## config.mk

```make
export PLATFORM = asap7
export DESIGN_NAME = string_op_seq
export DESIGN_NICKNAME = d
export VERILOG_FILES = /design/src/rtl/string_op_pkg.sv /design/src/rtl/str_ptr_step.sv /design/src/rtl/string_op_seq.sv
export SDC_FILE = /design/constraint.sdc
export NUM_CORES = 1
export LEC_CHECK = 0
export BUFFER_PORTS_ARGS = -buffer_cell BUFx3_ASAP7_75t_R
export CORE_AREA = 1.5 1.5 24.8 25
export CORNER = WC
export DETAILED_ROUTE_END_ITERATION = 7
export DIE_AREA = 0 0 26.3 26.5
export GPL_TIMING_DRIVEN = 1
export PLACE_DENSITY = 0.68
export REMOVE_ABC_BUFFERS = 1
export SYNTH_ARGS = -nofsm -noshare
export SYNTH_HDL_FRONTEND = slang
export SYNTH_HIERARCHICAL = 1
export SYNTH_MINIMUM_KEEP_SIZE = 0
export SYNTH_SLANG_ARGS = --single-unit
```

## constraint.sdc

```tcl
# times in ps, capacitances in fF
create_clock -name clk -period 2060 [get_ports clk]
set_input_delay 309 -clock clk [delete_from_list [all_inputs] [get_ports clk]]
set_output_delay 309 -clock clk [all_outputs]
set_load 2 [all_outputs]
```

## src/rtl/string_op_pkg.sv

```systemverilog
// Shared types and helpers for the x86 string-instruction sequencer.
package string_op_pkg;

  typedef enum logic [2:0] {
    ST_IDLE   = 3'd0,
    ST_READ   = 3'd1,
    ST_WRITE  = 3'd2,
    ST_UPDATE = 3'd3,
    ST_DONE   = 3'd4
  } state_t;

  localparam logic [1:0] SZ_BYTE  = 2'b00;
  localparam logic [1:0] SZ_WORD  = 2'b01;
  localparam logic [1:0] SZ_DWORD = 2'b10;

  // Reserved size code 11 behaves as a dword.
  function automatic logic [2:0] step_of(input logic [1:0] size);
    logic [2:0] step;
    case (size)
      SZ_BYTE: step = 3'd1;
      SZ_WORD: step = 3'd2;
      default: step = 3'd4;
    endcase
    return step;
  endfunction

endpackage

```

## src/rtl/str_ptr_step.sv

```systemverilog
// Combinational ESI/EDI stepper: ptr +/- operand size, wrapping modulo 2^ADDR_W.
module str_ptr_step
  import string_op_pkg::*;
#(
  parameter int ADDR_W = 32
) (
  input  logic [ADDR_W-1:0] ptr,
  input  logic [1:0]        size,
  input  logic              df,
  output logic [ADDR_W-1:0] result
);

  logic [ADDR_W-1:0] step_s;

  // DF=1 walks the string downwards
  always_comb begin
    step_s = {{(ADDR_W-3){1'b0}}, step_of(size)};
    if (df) begin
      result = ptr - step_s;
    end else begin
      result = ptr + step_s;
    end
  end

endmodule

```

## src/rtl/string_op_seq.sv

```systemverilog
// MOVS/STOS (optionally REP) sequencer: one read/write handshake pair per
// iteration, pointer stepping by DF, ECX countdown, registered outputs.
module string_op_seq
  import string_op_pkg::*;
#(
  parameter int ADDR_W = 32,
  parameter int DATA_W = 32
) (
  input  logic              clk,
  input  logic              rst,
  input  logic              start,
  input  logic              is_movs,
  input  logic              rep_en,
  input  logic [1:0]        op_size,
  input  logic              DF_in,
  input  logic [ADDR_W-1:0] ecx_in,
  input  logic [ADDR_W-1:0] esi_in,
  input  logic [ADDR_W-1:0] edi_in,
  input  logic [DATA_W-1:0] eax_in,
  input  logic              flush,
  output logic              mem_rd_req,
  output logic [ADDR_W-1:0] mem_rd_addr,
  input  logic              mem_rd_ack,
  input  logic [DATA_W-1:0] mem_rd_data,
  output logic              mem_wr_req,
  output logic [ADDR_W-1:0] mem_wr_addr,
  output logic [DATA_W-1:0] mem_wr_data,
  input  logic              mem_wr_ack,
  output logic [1:0]        mem_size,
  output logic              busy,
  output logic              done,
  output logic [ADDR_W-1:0] ecx_out,
  output logic [ADDR_W-1:0] esi_out,
  output logic [ADDR_W-1:0] edi_out
);

  localparam logic [ADDR_W-1:0] ADDR_ZERO = {ADDR_W{1'b0}};
  localparam logic [ADDR_W-1:0] ADDR_ONE  = {{(ADDR_W-1){1'b0}}, 1'b1};

  state_t            state_r, state_nxt_s;
  logic              is_movs_r, is_movs_nxt_s;
  logic              rep_r, rep_nxt_s;
  logic              df_r, df_nxt_s;
  logic [1:0]        size_r, size_nxt_s;
  logic [ADDR_W-1:0] ecx_r, ecx_nxt_s;
  logic [ADDR_W-1:0] esi_r, esi_nxt_s;
  logic [ADDR_W-1:0] edi_r, edi_nxt_s;
  logic [DATA_W-1:0] eax_r, eax_nxt_s;
  logic [DATA_W-1:0] rd_data_r, rd_data_nxt_s;
  logic [ADDR_W-1:0] esi_step_s, edi_step_s;

  str_ptr_step #(.ADDR_W(ADDR_W)) u_esi_step (
    .ptr(esi_r), .size(size_r), .df(df_r), .result(esi_step_s)
  );

  str_ptr_step #(.ADDR_W(ADDR_W)) u_edi_step (
    .ptr(edi_r), .size(size_r), .df(df_r), .result(edi_step_s)
  );

  // State register
  always_ff @(posedge clk or posedge rst) begin
    if (rst) begin
      state_r <= ST_IDLE;
    end else begin
      state_r <= state_nxt_s;
    end
  end

  // Next state and next datapath values; a flush leaves the datapath untouched
  always_comb begin
    state_nxt_s   = state_r;
    is_movs_nxt_s = is_movs_r;
    rep_nxt_s     = rep_r;
    df_nxt_s      = df_r;
    size_nxt_s    = size_r;
    ecx_nxt_s     = ecx_r;
    esi_nxt_s     = esi_r;
    edi_nxt_s     = edi_r;
    eax_nxt_s     = eax_r;
    rd_data_nxt_s = rd_data_r;
    if (flush && (state_r != ST_IDLE)) begin
      state_nxt_s = ST_IDLE;
    end else begin
      case (state_r)
        ST_IDLE: begin
          if (start) begin
            is_movs_nxt_s = is_movs;
            rep_nxt_s     = rep_en;
            df_nxt_s      = DF_in;
            size_nxt_s    = op_size;
            ecx_nxt_s     = ecx_in;
            esi_nxt_s     = esi_in;
            edi_nxt_s     = edi_in;
            eax_nxt_s     = eax_in;
            if (rep_en && (ecx_in == ADDR_ZERO)) begin
              state_nxt_s = ST_DONE;
            end else if (is_movs) begin
              state_nxt_s = ST_READ;
            end else begin
              state_nxt_s = ST_WRITE;
            end
          end else begin
            state_nxt_s = ST_IDLE;
          end
        end
        ST_READ: begin
          if (mem_rd_ack) begin
            rd_data_nxt_s = mem_rd_data;
            state_nxt_s   = ST_WRITE;
          end else begin
            state_nxt_s = ST_READ;
          end
        end
        ST_WRITE: begin
          if (mem_wr_ack) begin
            state_nxt_s = ST_UPDATE;
          end else begin
            state_nxt_s = ST_WRITE;
          end
        end
        ST_UPDATE: begin
          edi_nxt_s = edi_step_s;
          if (is_movs_r) begin
            esi_nxt_s = esi_step_s;
          end else begin
            esi_nxt_s = esi_r;
          end
          if (rep_r && (ecx_r != ADDR_ZERO)) begin
            ecx_nxt_s = ecx_r - ADDR_ONE;
          end else begin
            ecx_nxt_s = ecx_r;
          end
          if (rep_r && (ecx_nxt_s != ADDR_ZERO)) begin
            if (is_movs_r) begin
              state_nxt_s = ST_READ;
            end else begin
              state_nxt_s = ST_WRITE;
            end
          end else begin
            state_nxt_s = ST_DONE;
          end
        end
        ST_DONE: state_nxt_s = ST_IDLE;
        default: state_nxt_s = ST_IDLE;
      endcase
    end
  end

  // Datapath latches plus outputs decoded one cycle ahead from the next state
  always_ff @(posedge clk or posedge rst) begin
    if (rst) begin
      is_movs_r   <= 1'b0;
      rep_r       <= 1'b0;
      df_r        <= 1'b0;
      size_r      <= 2'b00;
      ecx_r       <= ADDR_ZERO;
      esi_r       <= ADDR_ZERO;
      edi_r       <= ADDR_ZERO;
      eax_r       <= {DATA_W{1'b0}};
      rd_data_r   <= {DATA_W{1'b0}};
      mem_rd_req  <= 1'b0;
      mem_rd_addr <= ADDR_ZERO;
      mem_wr_req  <= 1'b0;
      mem_wr_addr <= ADDR_ZERO;
      mem_wr_data <= {DATA_W{1'b0}};
      mem_size    <= 2'b00;
      busy        <= 1'b0;
      done        <= 1'b0;
      ecx_out     <= ADDR_ZERO;
      esi_out     <= ADDR_ZERO;
      edi_out     <= ADDR_ZERO;
    end else begin
      is_movs_r   <= is_movs_nxt_s;
      rep_r       <= rep_nxt_s;
      df_r        <= df_nxt_s;
      size_r      <= size_nxt_s;
      ecx_r       <= ecx_nxt_s;
      esi_r       <= esi_nxt_s;
      edi_r       <= edi_nxt_s;
      eax_r       <= eax_nxt_s;
      rd_data_r   <= rd_data_nxt_s;
      mem_rd_req  <= (state_nxt_s == ST_READ);
      mem_rd_addr <= esi_nxt_s;
      mem_wr_req  <= (state_nxt_s == ST_WRITE);
      mem_wr_addr <= edi_nxt_s;
      mem_wr_data <= is_movs_nxt_s ? rd_data_nxt_s : eax_nxt_s;
      mem_size    <= size_nxt_s;
      busy        <= (state_nxt_s != ST_IDLE);
      done        <= (state_nxt_s == ST_DONE);
      ecx_out     <= ecx_nxt_s;
      esi_out     <= esi_nxt_s;
      edi_out     <= edi_nxt_s;
    end
  end

endmodule

```

==> out/summary.txt, run 1 <==
Status = finished, final reports clean
Synthesized cell area = 241 µm²
R2r startpoint = size_r[0]
Avg Inst Size Synth = 0.125 µm²
Worst-margin pin slew = 281 ps
Setup ws final = 1277 ps
Final Wtd Congestion = 0.573
Crit share post-route = 0.380
DR pass1 iterations = 4
# DRC = 0
GRT M3 Usage = 0.209
Reg2Reg Depth = 14
Most Used Layer, Global Route = M2
CTS-repair resized insts = 0
CP Max Fanout = 12
Share of cells above drive strength 1 = 0.398
Area growth, synth to finish = 15.5%
Overflow after GRT = 0
Nature of the critical path startpoint = flop
WS Path Type = flop to flop
Total global-route track usage = 0.104
Iter 0 DRT Violations = 441
Critical Path AT = 891 ps
Yosys warnings = 34
RSZ-0062 raised after global routing = no
Root buffer selected by CTS = BUFx8
Tmin final = 783 ps
Vias per Instance = 7.64
Seq cells post-synth = 203
Max-slew violation count = 0
Dominant synthesized flop cell = DFFASRHQNx1
Sequential-to-total area share from yosys stat = 0.320
Total I/O pin count = 369
Unique masters post-synth = 48
Setup Skew = 12.5 ps
H-tree Lvls = 1
HP Class = flop to flop
Postcts setup bufs = 0
Max-slew headroom = 0.121
Leak = 2800 nW
Gate Count Post-Synth = 1923
RR Endpoint = edi_r[24]
Chip width = 26.3 µm
Final Setup Violations = 0
Reg2Reg Setup Slack = 1277 ps
Max-cap violations = 0
Hold Vio Cnt, Final = 0
Num rows = 86
Avg WL per Cell = 2.51 µm
Endpoint class of the critical path = flop
FILL cells = 2842
Clk slew on worst S/H paths = 21 ps
Diodes inserted = 0
M4 usage = 0.0291
TritonCTS Buffers = 15
Core area = 540 µm²
Fmax = 1.28 GHz
Insertion delay to the later sink of the worst-skew pair = 122 ps
Clock Sinks = 203
Die height = 26.5 µm
Initial core utilization = 0.445
DP Wirelength = 4.71 mm
CP Data Required Time = 2168 ps
Die area = 697 µm²
Wire length of the first global-routing pass = 9.57 mm
Via count = 19100
CP startpoint = size_r[0]
Nets = 2496
Vias in the first global route = 17200
Post-place setup slack = 1187 ps
ANT nets after route = 0
Setup TNS = 0 ps
Setup crit end = edi_r[24]
M2 GRT Util = 0.245
Max VDD drop = 0.000869 V
Hold buffers post-CTS = 0
WL final = 6.28 mm
Clock Path Buffers = 3
Input/output buffers = 368
CTS tree = built
Pwr Density = 3110 nW/µm²
Fraction of registers with async set/reset = 1.00
Pin count of the biggest net entering global routing = 84
[sequential cells by signal (all words and copies together), names as in the netlist]
register and flops:
mem_wr_req 1, mem_rd_req 1, size_r 2, busy 1, df_r 1, esi_r 32
ecx_r 32, is_movs_r 1, rd_data_r 32, rep_r 1, done 1, eax_r 32
mem_wr_data 32, state_r 2, edi_r 32
[through the flow]
| stage | cells | hold WS, ps | area, µm² | power, mW | util |
|---|---|---|---|---|---|
| 4_1_cts | 2504 | 98.3 | 278 | 0.867 | 0.515 |
| 6_report | 2504 | 98.5 | 278 | 0.865 | 0.515 |
| 3_3_place_gp | 2478 | 98.0 | 272 | 0.784 | 0.504 |
| 2_1_floorplan | 1924 | 95.6 | 234 | 0.692 | - |
| 5_1_grt | 2504 | 100 | 278 | 0.900 | 0.515 |
| 3_5_place_dp | 2478 | 98.1 | 272 | 0.790 | 0.504 |
[power by group]
part | switching (mW) | internal (mW) | total, mW
sequential | 0.0337 | 0.162 | 0.196
clock | 0.0349 | 0.0413 | 0.0763
combinational | 0.283 | 0.308 | 0.593
[worst max-delay path, cell delays in order (launching register included)]
cell and delay (ps):
DFFASRHQNx1 85, INVx1 81, INVx1 49, AO21x1 49
FAx1 84, INVx1 40, OA21x2 45, OA21x2 39
OA21x2 40, OAI21x1 51, OA31x2 60, XNOR2x2 52
AND2x2 30, AO21x1 35, AO21x1 32
[logic make-up after synthesis]
| kind of cell | share of synthesized area |
|---|---|
| buffers and inverters | 0.105 |
| AOI/OAI and AO/OA | 0.226 |
| other | 0.000182 |
| DFF | 0.320 |
| and+or+nand+nor | 0.263 |
| xor gates and xnor gates | 0.0856 |
| adders and majority gates | 0.00170 |
[synthesized netlist by cell type (21+ instances only)]
| library cell | count | area, µm² |
|---|---|---|
| OA21x2 | 118 | 12.0 |
| AO21x1 | 246 | 21.5 |
| OA211x2 | 21 | 2.45 |
| NOR2x1 | 91 | 7.96 |
| OAI21x1 | 26 | 3.03 |
| AND3x1 | 48 | 4.20 |
| NAND2x1 | 90 | 7.87 |
| OR3x1 | 29 | 2.54 |
| AND4x1 | 37 | 3.78 |
| OR4x1 | 61 | 6.23 |
| AOI21x1 | 26 | 3.03 |
| OR2x2 | 52 | 4.55 |
| OR5x1 | 26 | 3.03 |
| BUFx2 | 171 | 12.5 |
| DFFASRHQNx1 | 203 | 77.0 |
| XNOR2x2 | 102 | 16.4 |
| AND2x2 | 151 | 13.2 |
| AO32x1 | 27 | 3.15 |
| INVx1 | 211 | 9.23 |
[placed cells by master (no fill, tap or decap), drive strengths merged, types with 27 or more instances in the layout]
master and instances:
OA21 118, OR5 27, NAND2 90, BUF 403, AND2 154, XNOR2 108, AND3 48, NOR2 91
OR2 58, AO21 250, OR4 63, OR3 31, AND4 39, AO32 27, DFFASRHQN 203, TIEHI 203
INV 219
[worst min-delay path by stage]
stage                     cells after the start            end           from  slack [ps]
after global routing                          2  rd_data_r[17]  rd_data_r[17]         100
after detailed placement                      2  rd_data_r[17]  rd_data_r[17]          98
after CTS                                     2  rd_data_r[17]  rd_data_r[17]          98
final                                         2  rd_data_r[17]  rd_data_r[17]          98
after floorplan                               2  rd_data_r[17]  rd_data_r[17]          96
after global placement                        2  rd_data_r[17]  rd_data_r[17]          98
[final cells by class]
cell class	count	area (µm²)	share of cell area
well taps	172	5.02	0.0180
clock inverters	5	0.481	0.00173
flip-flops and latches	203	77.0	0.277
inverters	214	9.54	0.0343
multi-input cells	1304	139	0.498
repair buffers	382	33.5	0.120
tie cells	203	8.88	0.0319
clock buffers	21	5.15	0.0185
[routing by layer]
layer	wire length [µm]	vias up
M1	-	7075
M2	2400	10600
M3	3010	1242
M4	648	222
M5	225	0
M6	0	0
M7	0	-
No activity file was read; power rests on OpenSTA's default activity.
==> inputs of run 2 (changes only) <==
Settings changed: PLACE_DENSITY 0.68 to 0.7.
Clock period 2060 ps to 640 ps, I/O delays scaled along.
==> run 2 against run 1 <==
Total power grew to 3.3 times the previous value. Sequential power grew to 3.0 times the previous value. Clock skew is 1.5 ps lower. Critical endpoint is now esi_r[28]. Largest cell class unchanged.
==> out/summary.txt, run 2 (synthesis results as in run 1) <==
Clock Path Buffers = 3 (unchanged)
Die height = 26.5 µm (unchanged)
HP Class = input port to flop (was flop to flop)
CP delay by family, top = compound AO/OA/AOI/OAI gates (unchanged)
Commonest non-fill, non-tap cell in the layout = BUFx3 (unchanged)
Pwr Density = 9970 nW/µm² (was 3110 nW/µm²)
Pin count of the biggest net entering global routing = 67 (was 84)
Overflow after GRT = 0 (unchanged)
Multi-input gate area = 139 µm² (unchanged)
WL final = 6.55 mm (was 6.28 mm)
Post-place setup slack = -2.92 ps (was 1187 ps)
Vias in the first global route = 17900 (was 17200)
Via count = 20000 (was 19100)
Final Wtd Congestion = 0.603 (was 0.573)
Nets = 2616 (was 2496)
WHS = 7.28 ps (was 98.5 ps)
Final core utilization = 0.533 (was 0.515)
Max-slew headroom = 0.148 (was 0.121)
FILL cells = 2861 (was 2842)
Register area = 77.0 µm² (unchanged)
Iter 0 DRT Violations = 480 (was 441)
DP Area = 281 µm² (was 272 µm²)
Tmin final = 633 ps (was 783 ps)
WS Path Type = flop to flop (unchanged)
DP Wirelength = 5.06 mm (was 4.71 mm)
Num rows = 86 (unchanged)
Dpl cells = 2584 (was 2478)
Avg WL per Cell = 2.50 µm (was 2.51 µm)
Slowest cell on crit path = DFFASRHQNx1 (unchanged)
CP most frequent cell = OA21x2
Final Cell Area = 288 µm² (was 278 µm²)
Bufs and invs on worst path = 3 (unchanged)
Status = finished, final reports clean (unchanged)
Cell Chain, Critical Path = INVx2, BUFx6f, OR3x1, FAx1, INVx1, OA21x2, OA21x2, OA21x2, OAI21x1, OR4x1, AND5x1, AO21x1, OA21x2 (was INVx1, INVx1, AO21x1, FAx1, INVx1, OA21x2, OA21x2, OA21x2, OAI21x1, OA31x2, XNOR2x2, AND2x2, AO21x1, AO21x1)
RSZ-0062 raised after global routing = yes (was no)
Clock Sinks = 203 (unchanged)
Max VDD drop = 0.00271 V (was 0.000869 V)
Total global-route track usage = 0.108 (was 0.104)
ANT nets after route = 0 (unchanged)
TritonCTS Buffers = 15 (unchanged)
Total I/O pin count = 369 (unchanged)
Setup TNS = 0 ps (unchanged)
Setup Skew = 11.0 ps (was 12.5 ps)
Fin cells = 2624 (was 2504)
Worst-margin pin slew = 273 ps (was 281 ps)
Critical Path AT = 718 ps (was 891 ps)
Most frequent cells in the layout = BUFx3 (378), AO21x1 (243), INVx1 (205) (was BUFx3 (374), AO21x1 (243), INVx1 (208))
Chip width = 26.3 µm (unchanged)
Leak = 2970 nW (was 2800 nW)
Insertion delay to the later sink of the worst-skew pair = 122 ps (about the same)
Hold Vio Cnt, Final = 0 (unchanged)
# DRC = 0 (unchanged)
CP Data Required Time = 725 ps (was 2168 ps)
CP Max Fanout = 5 (was 12)
Core area = 540 µm² (unchanged)
Max-slew violation count = 0 (unchanged)
Diodes inserted = 0 (unchanged)
DR pass1 iterations = 4 (unchanged)
Setup ws final = 6.91 ps (was 1277 ps)
Root buffer selected by CTS = BUFx8 (unchanged)
Share of cells above drive strength 1 = 0.429 (was 0.398)
Input/output buffers = 368 (unchanged)
Vias per Instance = 7.62 (was 7.64)
CP max stage delay = 87 ps (was 85 ps)
Max-cap violations = 0 (unchanged)
Die area = 697 µm² (unchanged)
Fmax = 1.58 GHz (was 1.28 GHz)
Nature of the critical path startpoint = flop (unchanged)
Clk slew on worst S/H paths = 23 ps (was 21 ps)
CTS tree = built (unchanged)
Endpoint class of the critical path = flop (unchanged)
Final Setup Violations = 0 (unchanged)
H-tree Lvls = 1 (unchanged)
Crit share post-route = 0.989 (was 0.380)
Initial core utilization = 0.445 (unchanged)
Area growth, synth to finish = 19.7% (was 15.5%)
Pwr Total = 2.87 mW (was 865 µW)
Wire length of the first global-routing pass = 9.89 mm (was 9.57 mm)
==> run 2: changes by cell type in the layout (fill, tap and decap cells not counted), moves of 3 or more <==
cell / change
BUFx2: +100
INVx1: -3
BUFx6f: +12
BUFx3: +4
INVx2: +3
==> run 2: repair_timing <==
| item | in CTS | in global routing |
|---|---|---|
| pin swaps | 1 | 11 |
| hold buffers | 1 | 3 |
| resized for setup | 3 | 7 |
| endpoints found under the hold margin | 1 | 3 |
| setup buffers | 0 | 10 |
| setup endpoints to repair | 5 | 21 |
==> run 2: final timing paths <==
check / from / endpoint / slack [ps] / cells after the start
setup reg to reg: size_r[0] / esi_r[28] / 7 / 13
min in group asynchronous: rst / mem_wr_data[13] / 17 / 2
hold reg to reg: rd_data_r[17] / rd_data_r[17] / 100 / 2
max in group asynchronous: rst / ecx_r[0] / 419 / 3
hold / removal: ecx_in[29] / ecx_r[29] / 7 / 3
setup / recovery: size_r[0] / esi_r[28] / 7 / 13
==> run 2: per-layer routing <==
layer,wire [µm],global-route usage,share of wire,vias up
M7,0,0,0,-
M1,-,-,-,7314
M3,3110,0.217,0.47,1427
M4,712,0.0301,0.11,244
M5,288,0.0276,0.044,0
M6,0,0,0,0
M2,2440,0.252,0.37,11000
==> run 2: where the power goes <==
part / leakage [nW] / total, mW / internal (mW) / switching [mW]
Clock: 119 / 0.249 / 0.130 / 0.119
Sequential: 498 / 0.597 / 0.522 / 0.0746
Combinational: 2360 / 2.03 / 1.05 / 0.976
Total: 2970 / 2.87 / 1.70 / 1.17
==> run 2: area by class of cell <==
class                   count  share of cell area
clock buffers              18              0.0167
clock inverters             8             0.00369
inverters                 214              0.0332
multi-input cells        1304               0.481
flip-flops and latches    203               0.267
well taps                 172              0.0174
tie cells                 203              0.0308
repair buffers            502               0.150
==> run 2: worst min-delay path: stages <==
cell and delay (ps):
BUFx3 23, AOI21x1 17, OAI22x1 13
==> inputs of run 3 (changes only) <==
Settings changed: BUFFER_PORTS_ARGS -buffer_cell BUFx3_ASAP7_75t_R to unset, DONT_BUFFER_PORTS set to 1, PLACE_DENSITY 0.7 to unset.
==> run 3 against run 2 <==
The run now ends with setup timing unresolved. Clock power is 2% lower. Design area shrank 7.7%. Routed wire length is 1.8% lower. Sequential power hardly changed. Via count is 5.3% lower. Total power down 6.1%. Critical path depth is the same. Worst hold slack got worse by 1.2 ps. Non-clock buffer count is 226 lower. Clock-buffer cell count is 1 higher. Critical endpoint is now edi_r[24]. Largest cell class unchanged.
==> out/summary.txt, run 3 (synthesis results as in run 1) <==
FILL cells = 2871 (was 2861)
Pin count of the biggest net entering global routing = 68 (was 67)
Area growth, synth to finish = 10.5% (was 19.7%)
Max-slew headroom = 0.367 (was 0.148)
Chip width = 26.3 µm (unchanged)
Final Cell Area = 266 µm² (was 288 µm²)
Max-slew violation count = 0 (unchanged)
CP max stage delay = 88 ps (was 87 ps)
Setup Skew = 11.6 ps (was 11.0 ps)
DP Area = 253 µm² (was 281 µm²)
Cell Chain, Critical Path = INVx2, OR3x1, FAx1, INVx1, OA21x2, OA21x2, OA21x2, OAI21x1, OA31x2, XNOR2x2, AND2x2, AO21x1, AO21x1 (was INVx2, BUFx6f, OR3x1, FAx1, INVx1, OA21x2, OA21x2, OA21x2, OAI21x1, OR4x1, AND5x1, AO21x1, OA21x2)
DR WL M3 = 2.97 mm (was 3.11 mm)
Input/output buffers = 0 (was 368)
WHS = 6.07 ps (was 7.28 ps)
Commonest non-fill, non-tap cell in the layout = BUFx2 (was BUFx3)
Die height = 26.5 µm (unchanged)
Max-cap violations = 0 (unchanged)
Vias in the first global route = 16900 (was 17900)
Final Setup Violations = 3 (was 0)
Nature of the critical path startpoint = flop (unchanged)
Initial core utilization = 0.445 (unchanged)
Fin cells = 2397 (was 2624)
CTS tree = built (unchanged)
Avg WL per Cell = 2.68 µm (was 2.50 µm)
Diodes inserted = 0 (unchanged)
Critical Path AT = 754 ps (was 718 ps)
Total I/O pin count = 369 (unchanged)
CP Max Fanout = 5 (unchanged)
H-tree Lvls = 1 (unchanged)
ANT nets after route = 0 (unchanged)
Worst-margin pin slew = 203 ps (was 273 ps)
Leak = 2580 nW (was 2970 nW)
Die area = 697 µm² (unchanged)
Wire length of the first global-routing pass = 9.59 mm (was 9.89 mm)
DP Wirelength = 4.84 mm (was 5.06 mm)
Total global-route track usage = 0.106 (was 0.108)
Hold path depth = 2 (was 3)
Wl on M2 = 2.42 mm (was 2.44 mm)
Crit share post-route = 1.01 (was 0.989)
Min-delay src = edi_in[17] (was ecx_in[29])
Vias per Instance = 7.91 (was 7.62)
HP Class = input port to flop (unchanged)
Insertion delay to the later sink of the worst-skew pair = 122 ps (about the same)
Final core utilization = 0.492 (was 0.533)
WL final = 6.43 mm (was 6.55 mm)
Share of cells above drive strength 1 = 0.371 (was 0.429)
Setup TNS = -7.99 ps (was 0 ps)
Num rows = 86 (unchanged)
Clock Path Buffers = 3 (unchanged)
Fmax = 1.55 GHz (was 1.58 GHz)
Clock Sinks = 203 (unchanged)
CP startpoint = size_r[1] (was size_r[0])
Slowest cell on crit path = DFFASRHQNx1 (unchanged)
# DRC = 0 (unchanged)
R2r startpoint = size_r[1] (was size_r[0])
Clk slew on worst S/H paths = 22 ps (was 23 ps)
Nets = 2390 (was 2616)
TritonCTS Buffers = 15 (unchanged)
DR pass1 iterations = 3 (was 4)
RSZ-0062 raised after global routing = yes (unchanged)
Final Wtd Congestion = 0.583 (was 0.603)
Max VDD drop = 0.00248 V (was 0.00271 V)
Endpoint class of the critical path = flop (unchanged)
Core area = 540 µm² (unchanged)
Status = complete, but fails checks (was finished, final reports clean)
Reg2Reg Depth = 13 (unchanged)
Overflow after GRT = 0 (unchanged)
Most frequent cells in the layout = BUFx2 (248), AO21x1 (243), INVx1 (205) (was BUFx3 (378), AO21x1 (243), INVx1 (205))
Iter 0 DRT Violations = 433 (was 480)
Tmin final = 644 ps (was 633 ps)
Hold Vio Cnt, Final = 0 (unchanged)
Root buffer selected by CTS = BUFx8 (unchanged)
Via count = 19000 (was 20000)
Dpl cells = 2270 (was 2584)
Pwr Density = 10100 nW/µm² (was 9970 nW/µm²)
CP Data Required Time = 750 ps (was 725 ps)
M4 WL post-DR = 700 µm (was 712 µm)
Failing checks = setup timing
CP most frequent cell = OA21x2 (unchanged)
Setup ws final = -3.81 ps (was 6.91 ps)
WS Path Type = flop to flop (unchanged)
run 3: cell types whose count changed in the layout (fill, tap and decap cells not counted), sizes merged:
cell / before / now
CKINVDC: 1 / 0
INV: 221 / 220
BUF: 520 / 295
run 3: path summary, 6_finish.rpt:
| path | to | slack [ps] |
|---|---|---|
| worst max register to register | edi_r[24] | -4 |
| worst min-delay path | edi_r[17] | 6 |
| worst max-delay path | edi_r[24] | -4 |
| max in group asynchronous | edi_r[4] | 422 |
| min in group asynchronous | rd_data_r[24] | 22 |
| worst min register to register | rd_data_r[17] | 99 |
run 3: worst max-delay path: cells and delay by family, from the launching register on:
kind	cells	cell delay [ps]
DFF	1	88
buffers and inverters	2	56
and+or+nand+nor	2	90
AOI/OAI and AO/OA	7	288
xor gates and xnor gates	1	52
adders and majority gates	1	56
run 3: layout make-up:
| class | count | area [µm²] | share of cell area |
|---|---|---|---|
| flip-flops and latches | 203 | 77.0 | 0.289 |
| well taps | 172 | 5.02 | 0.0189 |
| inverters | 214 | 9.59 | 0.0361 |
| repair buffers | 276 | 21.5 | 0.0807 |
| clock buffers | 19 | 4.93 | 0.0185 |
| clock inverters | 6 | 0.642 | 0.00241 |
| tie cells | 203 | 8.88 | 0.0334 |
| multi-input cells | 1304 | 139 | 0.521 |
run 3: per-layer routing:
metal | GRT usage | up-vias | share of wire
M1 | - | 6861 | -
M2 | 0.245 | 10500 | 0.38
M3 | 0.208 | 1313 | 0.46
M4 | 0.0362 | 249 | 0.11
M5 | 0.0315 | 2 | 0.052
M6 | 0 | 0 | 0
M7 | 0 | - | 0
run 3: stage by stage:
| stage | worst slack (ps) | total power, mW |
|---|---|---|
| 6_report | -3.81 | 2.70 |
| 5_1_grt | -21.7 | 2.80 |
| 4_1_cts | -8.18 | 2.70 |
| 3_5_place_dp | -16.5 | 2.43 |
| 3_3_place_gp | -7.45 | 2.42 |
| 2_1_floorplan | -943 | 2.06 |
run 3: power breakdown:
part           switching (mW)  leakage [nW]  total, mW  internal, mW
Sequential             0.0714           498      0.594         0.522
Clock                   0.115           116      0.245         0.130
Combinational           0.949          1960       1.86         0.908
Total                    1.14          2580       2.70          1.56
run 3: timing repair:
item	CTS	global route
pin swaps	7	8
resized for setup	3	2
endpoints found under the setup margin	14	14
setup buffers	7	5
endpoints found under the hold margin	123	8
hold buffers	82	8
